===== src/rtl/gci_std_display_vram_arbiter.sv =====
// VRAM arbiter between the display request controller (session master) and the refresh fetcher.
// Forwards master accesses with zero latency and returns read data through a credit-limited FIFO.
module gci_std_display_vram_arbiter #(
    parameter int P_MEM_ADDR_N = 23,
    parameter int P_RBUF_DEPTH = 4,
    parameter int P_RBUF_N     = 2
) (
    input  logic                    iCLOCK,
    input  logic                    inRESET,
    // Session master
    input  logic                    iIF_REQ,
    output logic                    oIF_ACK,
    input  logic                    iIF_FINISH,
    output logic                    oIF_BREAK,
    input  logic                    iIF_ENA,
    input  logic                    iIF_RW,
    input  logic [P_MEM_ADDR_N-1:0] iIF_ADDR,
    input  logic [7:0]              iIF_R,
    input  logic [7:0]              iIF_G,
    input  logic [7:0]              iIF_B,
    output logic                    oIF_BUSY,
    output logic                    oIF_VALID,
    input  logic                    iIF_BUSY,
    output logic [31:0]             oIF_DATA,
    // Refresh fetcher
    input  logic                    iPRI_REQ,
    output logic                    oPRI_GNT,
    // VRAM port
    output logic                    oMEM_ENA,
    output logic                    oMEM_RW,
    output logic [P_MEM_ADDR_N-1:0] oMEM_ADDR,
    output logic [23:0]             oMEM_DATA,
    input  logic                    iMEM_BUSY,
    input  logic                    iMEM_VALID,
    input  logic [31:0]             iMEM_DATA
);

    typedef enum logic [1:0] {
        ST_IDLE   = 2'd0,
        ST_ACTIVE = 2'd1,
        ST_DRAIN  = 2'd2,
        ST_PRI    = 2'd3
    } state_t;

    localparam logic [P_RBUF_N+1:0] L_DEPTH = (P_RBUF_N+2)'(P_RBUF_DEPTH);

    state_t                r_state;
    logic                  r_ack;
    logic                  r_break;
    logic                  r_pri_gnt;
    logic [P_RBUF_N:0]     r_outstanding;
    logic [P_RBUF_N:0]     r_count;
    logic [P_RBUF_N-1:0]   r_wptr;
    logic [P_RBUF_N-1:0]   r_rptr;
    logic [31:0]           r_rbuf [P_RBUF_DEPTH];

    logic [P_RBUF_N+1:0]   w_in_use;
    logic                  w_no_credit;
    logic                  w_busy;
    logic                  w_accept;
    logic                  w_rd_issue;
    logic                  w_ret;
    logic                  w_pop;

    // Credit covers reads still in flight plus results not yet taken, so a return can never overflow.
    assign w_in_use    = {1'b0, r_outstanding} + {1'b0, r_count};
    assign w_no_credit = (w_in_use >= L_DEPTH);
    assign w_busy      = (r_state != ST_ACTIVE) | r_break | iMEM_BUSY | w_no_credit;
    assign w_accept    = iIF_ENA & ~w_busy & ~iIF_FINISH;
    assign w_rd_issue  = w_accept & ~iIF_RW;
    // A return with nothing outstanding is a protocol error and is discarded.
    assign w_ret       = iMEM_VALID & (r_outstanding != '0);
    assign w_pop       = (r_count != '0) & ~iIF_BUSY;

    assign oIF_ACK   = r_ack;
    assign oIF_BREAK = r_break;
    assign oPRI_GNT  = r_pri_gnt;
    assign oIF_BUSY  = w_busy;
    assign oIF_VALID = w_pop;
    assign oIF_DATA  = r_rbuf[r_rptr];

    assign oMEM_ENA  = w_accept;
    assign oMEM_RW   = w_accept & iIF_RW;
    assign oMEM_ADDR = w_accept ? iIF_ADDR : '0;
    assign oMEM_DATA = w_accept ? {iIF_R, iIF_G, iIF_B} : '0;

    // NOTE: sequential state uses non-blocking assignments so every register samples pre-edge values.
    always_ff @(posedge iCLOCK or negedge inRESET) begin
        if (!inRESET) begin
            r_state   <= ST_IDLE;
            r_ack     <= 1'b0;
            r_break   <= 1'b0;
            r_pri_gnt <= 1'b0;
        end else begin
            case (r_state)
                ST_IDLE: begin
                    r_ack <= 1'b0;
                    if (iPRI_REQ) begin
                        r_state   <= ST_PRI;
                        r_pri_gnt <= 1'b1;
                    end else if (iIF_REQ) begin
                        r_state <= ST_ACTIVE;
                        r_ack   <= 1'b1;
                    end
                end
                ST_ACTIVE: begin
                    r_ack <= 1'b0;
                    if (iIF_FINISH) begin
                        r_state <= ST_DRAIN;
                        r_break <= 1'b0;
                    end else if (iPRI_REQ) begin
                        r_break <= 1'b1;
                    end
                end
                ST_DRAIN: begin
                    if (r_outstanding == '0) begin
                        if (iPRI_REQ) begin
                            r_state   <= ST_PRI;
                            r_pri_gnt <= 1'b1;
                        end else begin
                            r_state <= ST_IDLE;
                        end
                    end
                end
                ST_PRI: begin
                    if (!iPRI_REQ) begin
                        r_state   <= ST_IDLE;
                        r_pri_gnt <= 1'b0;
                    end
                end
                default: begin
                    r_state   <= ST_IDLE;
                    r_ack     <= 1'b0;
                    r_break   <= 1'b0;
                    r_pri_gnt <= 1'b0;
                end
            endcase
        end
    end

    always_ff @(posedge iCLOCK or negedge inRESET) begin
        if (!inRESET) begin
            r_outstanding <= '0;
        end else begin
            case ({w_rd_issue, w_ret})
                2'b10:   r_outstanding <= r_outstanding + 1'b1;
                2'b01:   r_outstanding <= r_outstanding - 1'b1;
                default: r_outstanding <= r_outstanding;
            endcase
        end
    end

    // NOTE: the small result buffer is reset so oIF_DATA reads zero after reset; larger RAMs would not be.
    always_ff @(posedge iCLOCK or negedge inRESET) begin
        if (!inRESET) begin
            r_wptr  <= '0;
            r_rptr  <= '0;
            r_count <= '0;
            for (int i = 0; i < P_RBUF_DEPTH; i++) begin
                r_rbuf[i] <= '0;
            end
        end else begin
            if (w_ret) begin
                r_rbuf[r_wptr] <= iMEM_DATA;
                r_wptr         <= r_wptr + 1'b1;
            end
            if (w_pop) begin
                r_rptr <= r_rptr + 1'b1;
            end
            case ({w_ret, w_pop})
                2'b10:   r_count <= r_count + 1'b1;
                2'b01:   r_count <= r_count - 1'b1;
                default: r_count <= r_count;
            endcase
        end
    end

endmodule


===== config.mk =====
export PLATFORM = asap7
export DESIGN_NAME = gci_std_display_vram_arbiter
export DESIGN_NICKNAME = d
export VERILOG_FILES = /design/src/rtl/gci_std_display_vram_arbiter.sv
export SDC_FILE = /design/constraint.sdc
export NUM_CORES = 1
export LEC_CHECK = 0
export ABC_AREA = 1
export BUFFER_PORTS_ARGS = -buffer_cell BUFx4_ASAP7_75t_R
export CORE_MARGIN = 1.5
export CORE_UTILIZATION = 35
export CORNER = WC
export CTS_CLUSTER_DIAMETER = 15
export DETAILED_ROUTE_END_ITERATION = 16
export SYNTH_ARGS = -nofsm -noshare
export SYNTH_HDL_FRONTEND = slang
export SYNTH_SLANG_ARGS = --single-unit

===== constraint.sdc =====
# times in ps, capacitances in fF
create_clock -name iCLOCK -period 560 [get_ports iCLOCK]
set_input_delay 84 -clock iCLOCK [delete_from_list [all_inputs] [get_ports iCLOCK]]
set_output_delay 84 -clock iCLOCK [all_outputs]
set_load 3 [all_outputs]

Word level (Yosys, flattened, before mapping)
Cells that the tools add are included.
{"block": "totals", "register_bits": 143, "latchBits": 0, "ram_bits": 0, "mem_bits_ro": 0, "out_inout_bits": 86, "wordCells": 89, "memories": 0}
{"block": "classes", "add_sub_neg": 7, "mul": 0, "div": 0, "order_cmp": 4, "eq_ne": 12, "shift": 0, "n_mux": 26, "n_bitwise": 15, "n_reduce_logical": 13}
{"op": "$bwmux W128", "n": 1}
{"op": "$mux W32", "n": 3}
{"op": "$bmux W32 S2", "n": 1}
{"op": "$demux W32 S2", "n": 1}
{"op": "$mux W24", "n": 1}
{"op": "$mux W23", "n": 1}
{"op": "$mux W2", "n": 6}
{"op": "$pmux W3 S2", "n": 2}
{"op": "$reduce_bool A3 Y1", "n": 3}
{"op": "$eq A2 B2 Y1 const B", "n": 4}
{"op": "$pmux W2 S4", "n": 1}
{"op": "$reduce_bool A2 Y1", "n": 4}
{"op": "$mux W1", "n": 7}
{"op": "$add A3 B1 Y3 const B", "n": 2}
{"op": "$and A1 B1 Y1", "n": 6}
{"op": "$eq A2 B1 Y1 const B", "n": 3}
{"op": "$ge A3 B3 Y1 const B", "n": 2}
{"op": "$ne A2 B2 Y1 const B", "n": 3}
{"op": "$not A2 Y3", "n": 2}
{"op": "$sub A3 B1 Y3 const B", "n": 2}
{"op": "$add A2 B1 Y2 const B", "n": 2}
{"op": "$add A3 B3 Y4", "n": 1}
{"op": "$ge A4 B3 Y1 const B", "n": 1}
{"op": "$not A1 Y1", "n": 4}
{"op": "other kinds (12)", "n": 14}

Depth between registers and ports, before layout
Gate-level depths: netlist of the first run.
{"block": "depth", "word_depth": 10, "ltp_mapped": 9, "ltp_nobuf": 8}

Worst setup path after synthesis of the first run
Ideal clock, no wire load.
{"block": "synth_path", "path_type": "flip-flop to output port", "start": "register r_state[1]", "end": "output port oMEM_DATA[14]", "arrival_time_ps": 389.2, "setup_slack_ps": 86.8, "path_stages_with_launch": 8, "path_buffers": 2, "path_cell_list": "DFFASRHQNx1 -> INVx1 -> NOR2x1 -> NAND3x1 -> NOR3x1 -> BUFx3 -> BUFx2 -> AND2x2"}
{"block": "synth_between", "elab_chain_cells": 8}
{"item": "start: declaration", "line_no": "47", "text": "state_t r_state;"}
{"item": "start signal: assignment", "line_no": "90", "text": "r_state <= ST_IDLE;"}
{"item": "start signal: assignment", "line_no": "99", "text": "r_state <= ST_PRI;"}
{"item": "start signal: assignment", "line_no": "102", "text": "r_state <= ST_ACTIVE;"}
{"item": "$ne A2 B1 Y1", "line_no": "68", "text": "assign w_busy = (r_state != ST_ACTIVE) | r_break | iMEM_BUSY | w_no_credit;"}
{"item": "$or A1 B1 Y1 (3 in a row)", "line_no": "68"}
{"item": "$not A1 Y1", "line_no": "69", "text": "assign w_accept = iIF_ENA & ~w_busy & ~iIF_FINISH;"}
{"item": "$and A1 B1 Y1 (2 in a row)", "line_no": "69"}
{"item": "net oMEM_ENA", "line_no": "29", "text": "output logic oMEM_ENA,"}
{"item": "$mux W24", "line_no": "85", "text": "assign oMEM_DATA = w_accept ? {iIF_R, iIF_G, iIF_B} : '0;"}
{"item": "end: declaration", "line_no": "32", "text": "output logic [23:0] oMEM_DATA,"}
The timed path passes the listed nets, and every way through them passes these cells.

Worst setup path in the final report of the first run
{"block": "layout_path", "start": "register r_count[2]", "end": "output port oMEM_ADDR[5]"}
{"block": "layout_between", "elab_chain_cells": 7}
{"item": "start: declaration", "line_no": "52", "text": "logic [P_RBUF_N:0] r_count;"}
{"item": "start signal: assignment", "line_no": "171", "text": "2'b10: r_count <= r_count + 1'b1;"}
{"item": "start signal: assignment", "line_no": "172", "text": "2'b01: r_count <= r_count - 1'b1;"}
{"item": "start signal: assignment", "line_no": "173", "text": "default: r_count <= r_count;"}
{"item": "$add A3 B3 Y4", "line_no": "66", "text": "assign w_in_use = {1'b0, r_outstanding} + {1'b0, r_count};"}
{"item": "$ge A4 B3 Y1", "line_no": "67", "text": "assign w_no_credit = (w_in_use >= L_DEPTH);"}
{"item": "$or A1 B1 Y1", "line_no": "68"}
{"item": "$not A1 Y1", "line_no": "69"}
{"item": "$and A1 B1 Y1 (2 in a row)", "line_no": "69"}
{"item": "$mux W23", "line_no": "84", "text": "assign oMEM_ADDR = w_accept ? iIF_ADDR : '0;"}
{"item": "end: declaration", "line_no": "31", "text": "output logic [P_MEM_ADDR_N-1:0] oMEM_ADDR,"}
Every way passes these cells.

==> results of run 1 <==
## power by group through the flow
stage,clock [mW],combinational (mW),sequential (mW)
floorplan,0,0.626,0.487
global placement,0,0.768,0.497
detailed placement,0,0.773,0.496
CTS,0.228,0.791,0.490
global route,0.236,0.855,0.497
finish,0.224,0.812,0.490
## sequential cells by signal, indices dropped and copies added (netlist names)
register	cells
oPRI_GNT	1
oIF_BREAK	1
r_rptr	2
r_rbuf	128
oIF_ACK	1
r_wptr	2
r_state	2
r_outstanding	3
r_count	3
## metal layers
| layer | global-route usage, % | vias to the layer above |
|---|---|---|
| M7 | 0 | - |
| M4 | 4.749 | 85 |
| M3 | 13.41 | 486 |
| M1 | - | 3052 |
| M2 | 15.69 | 4553 |
| M5 | 1.444 | 0 |
| M6 | 0 | 0 |
## cells in the mapped netlist
cell	number
AO21x1	131
OA21x2	134
AND2x4	2
BUFx4f	2
NAND2x1	176
INVx6	1
BUFx12f	6
BUFx3	11
AND3x1	2
BUFx6f	2
BUFx2	32
AO32x1	1
NAND3x1	4
OR3x1	6
OAI21x1	3
NOR3x1	4
AOI21x1	4
NOR2x1	13
AND2x2	49
INVx1	25
TIEHIx1	1
AOI22x1	1
NAND2x2	3
XOR2x2	7
DFFASRHQNx1	143
OA22x2	1
## per-stage QoR
stage | hold WS [ps] | area [um^2]
floorplan | 55.75 | 118.1
global placement | 90.38 | 136.3
detailed placement | 89.63 | 136.3
CTS | 4.398 | 143.8
global route | 0.006786 | 147.7
finish | 3.414 | 147.7
## cells by family (layout without fill, tap and decap cells)
group,Yosys count,after routing
xor gates and xnor gates,7,7
other,1,143
and+or+nand+nor,259,259
DFF,143,143
AOI/OAI and AO/OA,275,275
buffers and inverters,79,289
## worst max-delay path: stages, from the launching register on
cell	delay [ps]
DFFASRHQNx1	99
NAND2x1	34
INVx1	21
NAND3x1	36
NOR3x2	45
BUFx6f	47
AND2x2	34
BUFx4f	30
## timing repair
| action | CTS | global route |
|---|---|---|
| endpoints found under the hold margin | 44 | 20 |
| cloned | 4 | 4 |
| hold buffers | 1 | 13 |
| setup buffers | 12 | 4 |
| gates resized for setup | 56 | 67 |
| endpoints found under the setup margin | 81 | 77 |
| pin swaps | 5 | 7 |
## final cells by class
| cell class | instances | share of cell area [%] |
|---|---|---|
| tie | 143 | 4.234 |
| multi-input combinational | 541 | 35.22 |
| tap | 130 | 2.566 |
| sequential | 143 | 36.70 |
| clock inverter | 7 | 0.4047 |
| inverter | 26 | 0.9080 |
| clock buffer | 25 | 3.010 |
| timing repair buffer | 231 | 16.97 |
## how the worst max path moves through the flow
stage                           startpoint       endpoint  cells past startpoint
after floorplan                 r_state[1]  oMEM_DATA[14]                      7
after global placement          r_state[1]  oMEM_DATA[13]                      7
after detailed placement  r_outstanding[0]     r_rbuf[36]                      8
after CTS                 r_outstanding[2]  oMEM_DATA[13]                      7
after global routing            r_count[2]  oMEM_ADDR[22]                      7
final                           r_count[2]   oMEM_ADDR[5]                      7
==> impl_metrics.py, run 1 <==
metrics = {
    "grt": {
        "grt-ovfl-total": 0,
        "first_global_vias": 7515,
        "grt.total_usage_pct": 7.166,
        "grt_pass1_wl_um": 3986,
        "grt_max_degree": 80,
    },
    "placement": {
        "hpwl_um": 1721,
        "dp_cells": 1176,
        "gp_congestion": 0.5631,
        "portBuffers": 174,
        "dp_slack_ps": 74.58,
    },
    "critical_path": {
        "critical_path_class": "flip-flop to output pin",
        "required_ps": 476,
        "r2r_start": "r_outstanding[1]",
        "cp.arrival_ps": 473,
        "rrSetupSlack_ps": 54,
        "cp-start-kind": "flip-flop",
        "critPathMaxFanout": 13,
        "reg2reg_to": "r_rbuf[43]",
        "r2r_cells": 9,
        "setup.worst_path.end_class": "output pin",
    },
    "timing": {
        "skew_ps": 7.866,
        "max-slew-margin-rel_pct": 23.45,
        "setup_violations": 0,
        "finalSetupTns_ps": 0,
        "fmax_ghz": 1.795,
        "tightest_slew_ps": 244.9,
        "period_minus_slack_ps": 557.2,
        "hold_violations": 0,
        "slew_violations": 0,
        "post-route-period-util_pct": 99.50,
        "grt_setup_unrepaired": "yes",
        "finalWorstSetupSlack_ps": 2.797,
    },
    "layout": {
        "final_layout_size_suffix_gt1_share_pct": 41.85,
        "fin_nets": 1192,
        "layout_common_cells": "NAND2x1 (176), DFFASRHQNx1 (143), TIEHIx1 (143)",
        "regArea_um2": 54.21,
        "finalNonFillerCells": 1246,
        "area_delta_synth_final_pct": 32.05,
        "final_core_util_pct": 47.24,
        "multi_input_area_um2": 52.02,
        "antenna_cells": 0,
        "fillers": 1617,
        "final_common_cell": "NAND2x1",
    },
    "yosys": {
        "synth_seq_cells": 143,
        "syn_inst": 764,
        "netlist_area_um2": 111.9,
        "netlist.area_leader.share_pct": 48.46,
        "synth_compound_area_share_pct": 23.56,
        "synth-xor-area-share_pct": 1.004,
        "synth_comb_area_leader": "compound AO/OA/AOI/OAI gates",
        "yosys_warnings": 1,
        "synth-simple-area-share_pct": 21.03,
        "synth_fa_ha_area_share_pct": 0,
        "synth_area_leaders": "DFFASRHQNx1 (48%), NAND2x1 (14%), OA21x2 (12%)",
        "seq_area_frac_synth_pct": 48.46,
        "avgSynthCellArea_um2": 0.1464,
        "yosys.area.top_type": "DFFASRHQNx1",
        "synth_cell_types": 26,
    },
    "drt": {
        "remaining_drc_errors": 0,
        "wl_um": 2658,
        "drt_iter0_markers": 145,
        "vias": 8176,
        "highest_layer": "M5",
        "wl_m3_um": 1207,
        "first_pass_iters": 4,
        "wl_per_cell_um": 2.133,
        "dr_wl_m4_um": 361,
        "wl_m2_um": 1021,
        "vias_per_cell": 6.562,
        "detail-route-antenna-nets": 0,
    },
    "die": {
        "floorplan.initialDensity_pct": 35.77,
        "ios": 175,
        "coreArea_um2": 312.7,
        "dieArea_um2": 435.9,
        "num_rows": 65,
        "dieWidth_um": 20.88,
        "chipHeight_um": 20.88,
    },
    "run": {
        "maxCapViolCount": 0,
    },
    "clock_tree": {
        "clockBufferDepth": 2,
        "htreeDepth": 4,
        "cts.sinks": 143,
        "clk_pin_slew_ps": 23,
        "clockRootBuffer": "BUFx4",
        "cts_tree": "done",
        "clk_latency_ps": 125,
        "cts_made_buffers": 17,
    },
    "pwr": {
        "power.internal_mw": 0.9804,
        "seq_power_share_pct": 32.1,
        "leakage_nw": 1699,
        "pwr-share-comb_pct": 53.2,
        "vdd_drop_max_mv": 3.357,
        "totalPowerFinal_mw": 1.526,
        "p_sw_mw": 0.5436,
        "switching_share_pct": 35.63,
        "clkPwrFrac_pct": 14.7,
        "power_density_nw_per_um2": 10330,
    },
    "run_status": {
        "status": "completed",
    },
    "worst_hold_path": {
        "holdCritPathClass": "input pin to asynchronous set/reset pin",
    },
}
Note: power is estimated with default switching activity, not from simulation.
==> run 2, diff against run 1 <==
Settings changed: CTS_BUF_LIST set to BUFx2_ASAP7_75t_R.
==> run 2 against run 1 <==
The run now ends with negative setup slack unresolved. Count of clock-buffer cells in the layout is 4 lower. Hold slack better by 15 ps. Via count is 2.9% higher. Total power is 1.3% lower. Routed wire length is 4.9% higher. Maximum frequency is 3.2% lower. Critical path type unchanged. Largest power group unchanged.
==> impl_metrics.py, run 2 (synthesis results as in run 1) <==
metrics = {
    "pwr": {
        "power_density_nw_per_um2": 9966,
        "vdd_drop_max_mv": 2.775,
        "leakage_nw": 1766,
        "totalPowerFinal_mw": 1.506,
    },
    "grt": {
        "grt_pass1_wl_um": 4163,
        "first_global_vias": 7754,
        "grt.total_usage_pct": 7.527,
        "grt_max_degree": 57,
        "grt-ovfl-total": 0,
    },
    "timing": {
        "tightest_slew_ps": 213.4,
        "hold_ws_ps": 18.77,
        "max-slew-margin-rel_pct": 33.30,
        "post-route-period-util_pct": 102.8,
        "slew_violations": 0,
        "finalWorstSetupSlack_ps": -15.42,
        "skew_ps": 11.19,
        "grt_setup_unrepaired": "yes",
        "fmax_ghz": 1.738,
        "setup_violations": 47,
        "period_minus_slack_ps": 575.4,
        "hold_violations": 0,
    },
    "die": {
        "num_rows": 65,
        "chipHeight_um": 20.88,
        "dieArea_um2": 435.9,
        "dieWidth_um": 20.88,
        "floorplan.initialDensity_pct": 35.77,
        "coreArea_um2": 312.7,
        "ios": 175,
    },
    "placement": {
        "dp_cells": 1176,
        "gp_congestion": 0.5631,
        "portBuffers": 174,
        "hpwl_um": 1721,
    },
    "clock_tree": {
        "clockRootBuffer": "BUFx2",
        "clockBufferDepth": 2,
        "clk_latency_ps": 126,
        "htreeDepth": 4,
        "cts_tree": "done",
        "cts_made_buffers": 17,
        "clk_pin_slew_ps": 61,
        "cts.sinks": 143,
    },
    "run_status": {
        "violations": "negative setup slack",
        "status": "finished, violations left",
    },
    "critical_path": {
        "r2r_start": "r_outstanding[1]",
        "critPathMaxStageDelay_ps": 109,
        "cp.arrival_ps": 491,
        "critPathMaxFanout": 6,
        "required_ps": 476,
        "critical_path_class": "flip-flop to output pin",
        "critPathSlowestCell": "DFFASRHQNx1",
        "cp_top_family": "simple AND/OR/NAND/NOR gates",
        "worst-path-buf-inv": 3,
        "crit_start": "r_count[2]",
        "setup.worst_path.end_class": "output pin",
        "cp_cell_sequence": "NAND2x1 -> INVx1 -> NAND3x1 -> NOR3x2 -> BUFx3 -> AND2x2 -> BUFx4f",
        "cp-start-kind": "flip-flop",
    },
    "layout": {
        "top_regs": "r_rbuf: 128 flops, r_count: 3 flops, r_outstanding: 3 flops",
        "multi_input_area_um2": 52.31,
        "regArea_um2": 54.21,
        "largest-register": "r_rbuf",
        "fin_nets": 1232,
        "area_delta_synth_final_pct": 35.11,
        "final_layout_size_suffix_gt1_share_pct": 43.77,
        "layout_common_cells": "NAND2x1 (176), DFFASRHQNx1 (143), TIEHIx1 (143)",
        "fillers": 1628,
        "largest_reg_flops": 128,
        "final_common_cell": "NAND2x1",
        "finalNonFillerCells": 1286,
        "antenna_cells": 0,
    },
    "drt": {
        "wl_m3_um": 1295,
        "wl_um": 2787,
        "drt_iter0_markers": 171,
        "remaining_drc_errors": 0,
        "vias": 8412,
        "dr_wl_m4_um": 391,
        "vias_per_cell": 6.541,
        "wl_per_cell_um": 2.167,
        "wl_m2_um": 1037,
        "first_pass_iters": 4,
        "detail-route-antenna-nets": 0,
    },
    "run": {
        "maxCapViolCount": 0,
    },
    "worst_hold_path": {
        "hp-start": "iMEM_DATA[5]",
        "holdCritPathClass": "input pin to flip-flop",
    },
}
-- run 2: cell count changes in the layout (fill, tap and decap cells not counted), sizes merged --
cell,change
BUF,+34
INV,+6
-- run 2: stage by stage --
stage | setup WS, ps | utilization [%] | TNS [ps] | area, um^2
floorplan | 86.78 | - | 0 | 118.1
detailed placement | 74.58 | 43.59 | 0 | 136.3
CTS | -30.86 | 46.33 | -840.7 | 144.9
global route | -47.62 | 48.33 | -2152 | 151.2
finish | -15.42 | 48.33 | -467.5 | 151.2
global placement | 76.96 | 43.59 | 0 | 136.3
-- run 2: layout make-up --
cell class | count | area share (%)
clock inverter | 11 | 0.5498
clock buffer | 21 | 1.013
timing repair inverter | 2 | 0.1543
inverter | 26 | 0.9357
multi-input combinational | 541 | 34.61
timing repair buffer | 269 | 20.23
tie | 143 | 4.138
sequential | 143 | 35.86
tap | 130 | 2.508
-- run 2: repair_timing --
item                       CTS  global route
setup endpoints to repair   81            82
setup buffers               16             5
hold buffers                38             3
gates resized for setup     67           157
hold endpoints to repair   208            20
pin swaps                    5            15
gates cloned                 8             8
-- run 2: final timing paths --
| kind | endpoint | slack (ps) | cells after the start |
|---|---|---|---|
| worst max-delay path | oMEM_DATA[21] | -15 | 7 |
| worst min-delay path | r_rbuf[69] | 19 | 3 |
| worst max register to register | r_rbuf[51] | 48 | 9 |
| worst min register to register | oPRI_GNT | 89 | 1 |
| max in group asynchronous | r_rbuf[4] | 366 | 5 |
| min in group asynchronous | r_rbuf[13] | 28 | 4 |
-- run 2: where the power goes --
part	switching [mW]	total (mW)	internal (mW)	leakage, nW
logic	0.403	0.899	0.494	1350
clock network	0.0858	0.122	0.0361	32.2
registers	0.0753	0.486	0.410	387
total	0.565	1.51	0.940	1770
-- run 2: routing by layer --
metal  global-route usage [%]  share of wire (%)  vias to the layer above
M1                          -                  -                     3132
M2                      16.64                 37                     4667
M5                      1.444                2.2                        0
M3                      14.17                 46                      528
M4                      4.767                 14                       85
M6                          0                  0                        0
M7                          0                  0                        -
-- run 2: tightest hold or removal path, delay by kind of cell --
family	cells	cell delay [ps]
buffers and inverters	2	63
AO/OA/AOI/OAI	1	36
==> run 3, diff against run 2 <==
Settings changed: REMOVE_ABC_BUFFERS set to 1.
==> run 3 against run 2 <==
The flow still finishes with violations (negative setup slack). Final area up 1.0%. Cell count barely moved. Die area did not move. Maximum frequency decreased by 0.72%. Global-route usage grew 0.20 points. Clock skew grew 1.9 ps. Count of clock-buffer cells in the layout is 3 lower. First-iteration DRC count is 11% lower. Critical path type unchanged.
==> impl_metrics.py, run 3 (synthesis results as in run 1) <==
metrics = {
    "die": {
        "dieArea_um2": 435.9,
        "coreArea_um2": 312.7,
        "chipHeight_um": 20.88,
        "num_rows": 65,
        "dieWidth_um": 20.88,
        "ios": 175,
        "floorplan.initialDensity_pct": 35.77,
    },
    "placement": {
        "placed_area_um2": 136.3,
        "dp_cells": 1176,
        "hpwl_um": 1704,
        "portBuffers": 174,
        "gp_congestion": 0.5845,
    },
    "layout": {
        "multi_input_area_um2": 53.44,
        "final_common_cell": "NAND2x1",
        "largest-register": "r_rbuf",
        "fillers": 1601,
        "area_delta_synth_final_pct": 36.48,
        "top_regs": "r_rbuf: 128 flops, r_count: 3 flops, r_outstanding: 3 flops",
        "regArea_um2": 54.21,
        "largest_reg_flops": 128,
        "final_layout_size_suffix_gt1_share_pct": 44.25,
        "layout_common_cells": "NAND2x1 (175), DFFASRHQNx1 (143), TIEHIx1 (143)",
        "final_area_um2": 152.7,
        "antenna_cells": 0,
        "finalNonFillerCells": 1287,
        "fin_nets": 1233,
    },
    "critical_path": {
        "cp.arrival_ps": 496,
        "reg2reg_to": "r_rbuf[106]",
        "critPathMaxFanout": 11,
        "critical_path_class": "flip-flop to output pin",
        "r2r_cells": 9,
        "critPathMaxStageDelay_ps": 119,
        "required_ps": 476,
        "setup.worst_path.end_class": "output pin",
        "rrSetupSlack_ps": 38,
        "r2r_start": "r_outstanding[1]",
        "cp-start-kind": "flip-flop",
        "cp_cell_sequence": "NOR2x1 -> AOI21x1 -> INVx2 -> NOR3x2 -> BUFx6f -> AND2x2 -> BUFx4f",
        "critPathSlowestCell": "DFFASRHQNx1",
    },
    "clock_tree": {
        "clockBufferDepth": 2,
        "htreeDepth": 4,
        "clockRootBuffer": "BUFx2",
        "clk_pin_slew_ps": 66,
        "cts_made_buffers": 17,
        "clk_latency_ps": 129,
        "cts_tree": "done",
        "cts.sinks": 143,
    },
    "worst_hold_path": {
        "hp-start": "iMEM_DATA[2]",
        "holdCritPathClass": "input pin to flip-flop",
        "hold_depth": 3,
        "min_to": "r_rbuf[66]",
    },
    "drt": {
        "detail-route-antenna-nets": 0,
        "first_pass_iters": 3,
        "wl_m3_um": 1351,
        "vias": 8446,
        "drt_iter0_markers": 152,
        "wl_um": 2857,
        "dr_wl_m4_um": 183,
        "vias_per_cell": 6.563,
        "wl_per_cell_um": 2.220,
        "remaining_drc_errors": 0,
        "wl_m2_um": 1158,
    },
    "grt": {
        "grt_pass1_wl_um": 4263,
        "first_global_vias": 7749,
        "grt_util_m4_pct": 1.996,
        "grt-ovfl-total": 0,
        "grt_busiest_layer": "M2",
        "grt_util_m3_pct": 14.89,
        "grt.total_usage_pct": 7.731,
        "grt_max_degree": 98,
        "m2_usage_pct": 18.01,
    },
    "pwr": {
        "power.internal_mw": 0.9326,
        "switching_share_pct": 37.64,
        "pwr-share-comb_pct": 59.1,
        "totalPowerFinal_mw": 1.498,
        "vdd_drop_max_mv": 2.934,
        "clkPwrFrac_pct": 8.4,
        "leakage_nw": 1837,
        "p_sw_mw": 0.5640,
        "power_density_nw_per_um2": 9814,
        "seq_power_share_pct": 32.5,
    },
    "timing": {
        "setup_violations": 47,
        "tightest_slew_ps": 166.1,
        "skew_ps": 13.12,
        "fmax_ghz": 1.725,
        "post-route-period-util_pct": 103.5,
        "slew_violations": 0,
        "max-slew-margin-rel_pct": 48.08,
        "hold_violations": 0,
        "finalSetupTns_ps": -619.7,
        "period_minus_slack_ps": 579.6,
        "grt_setup_unrepaired": "yes",
        "finalWorstSetupSlack_ps": -19.62,
    },
    "run": {
        "maxCapViolCount": 0,
    },
    "run_status": {
        "status": "finished, violations left",
        "violations": "negative setup slack",
    },
}
## run 3: cell count changes in the layout (fill, tap and decap cells not counted), sizes merged
cell and change:
INV +1
## run 3: final cells by class
type,count,area share [%]
inverters,26,0.9072
well taps,130,2.483
multi-input cells,541,35.00
clock buffers,18,0.8594
clock inverters,14,0.7544
flip-flops and latches,143,35.50
repair buffers,272,20.40
tie cells,143,4.097
## run 3: metal layers
layer / part of all wire, % / vias up
M4: 6.4 / 167
M6: 0 / 0
M1: - / 3133
M5: 5.7 / 0
M3: 47 / 447
M7: 0 / -
M2: 41 / 4699
## run 3: power groups by stage
stage / combinational, mW / clock [mW] / sequential (mW)
6_report: 0.886 / 0.126 / 0.486
5_1_grt: 0.932 / 0.137 / 0.494
4_1_cts: 0.840 / 0.130 / 0.487
3_5_place_dp: 0.776 / 0 / 0.496
3_3_place_gp: 0.773 / 0 / 0.496
2_1_floorplan: 0.581 / 0 / 0.505
## run 3: worst max-delay path by stage
stage,start,end,slack [ps],cells past startpoint
floorplan,r_rptr[1],oIF_DATA[0],-338,4
global placement,r_state[1],oMEM_ADDR[0],71,7
detailed placement,r_outstanding[1],r_rbuf[38],70,8
CTS,r_outstanding[2],oMEM_DATA[5],-43,7
global route,r_state[1],oMEM_ADDR[17],-56,7
finish,r_count[1],oMEM_ADDR[7],-20,7
## run 3: what timing repair did
| item | in CTS | in global routing |
|---|---|---|
| setup buffers | 11 | 9 |
| pin swaps | 11 | 43 |
| gates cloned | 9 | 3 |
| endpoints found under the setup margin | 81 | 82 |
| hold endpoints to repair | 227 | 66 |
| resized for setup | 93 | 156 |
| hold buffers | 37 | 9 |
## run 3: critical path: cells and delay by family, from the launching register on
kind | cells | cell delay [ps]
AND/OR/NAND/NOR | 3 | 115
flip-flops | 1 | 119
buffers and inverters | 3 | 98
AO/OA/AOI/OAI | 1 | 31
## run 3: metrics by stage
step	util [%]	hold WS (ps)	setup slack (ps)
2_1_floorplan	-	55.75	-338.2
3_3_place_gp	43.57	89.22	71.34
3_5_place_dp	43.57	88.65	70.07
4_1_cts	46.53	0.9684	-42.69
5_1_grt	48.82	0.1731	-55.62
6_report	48.82	17.33	-19.62
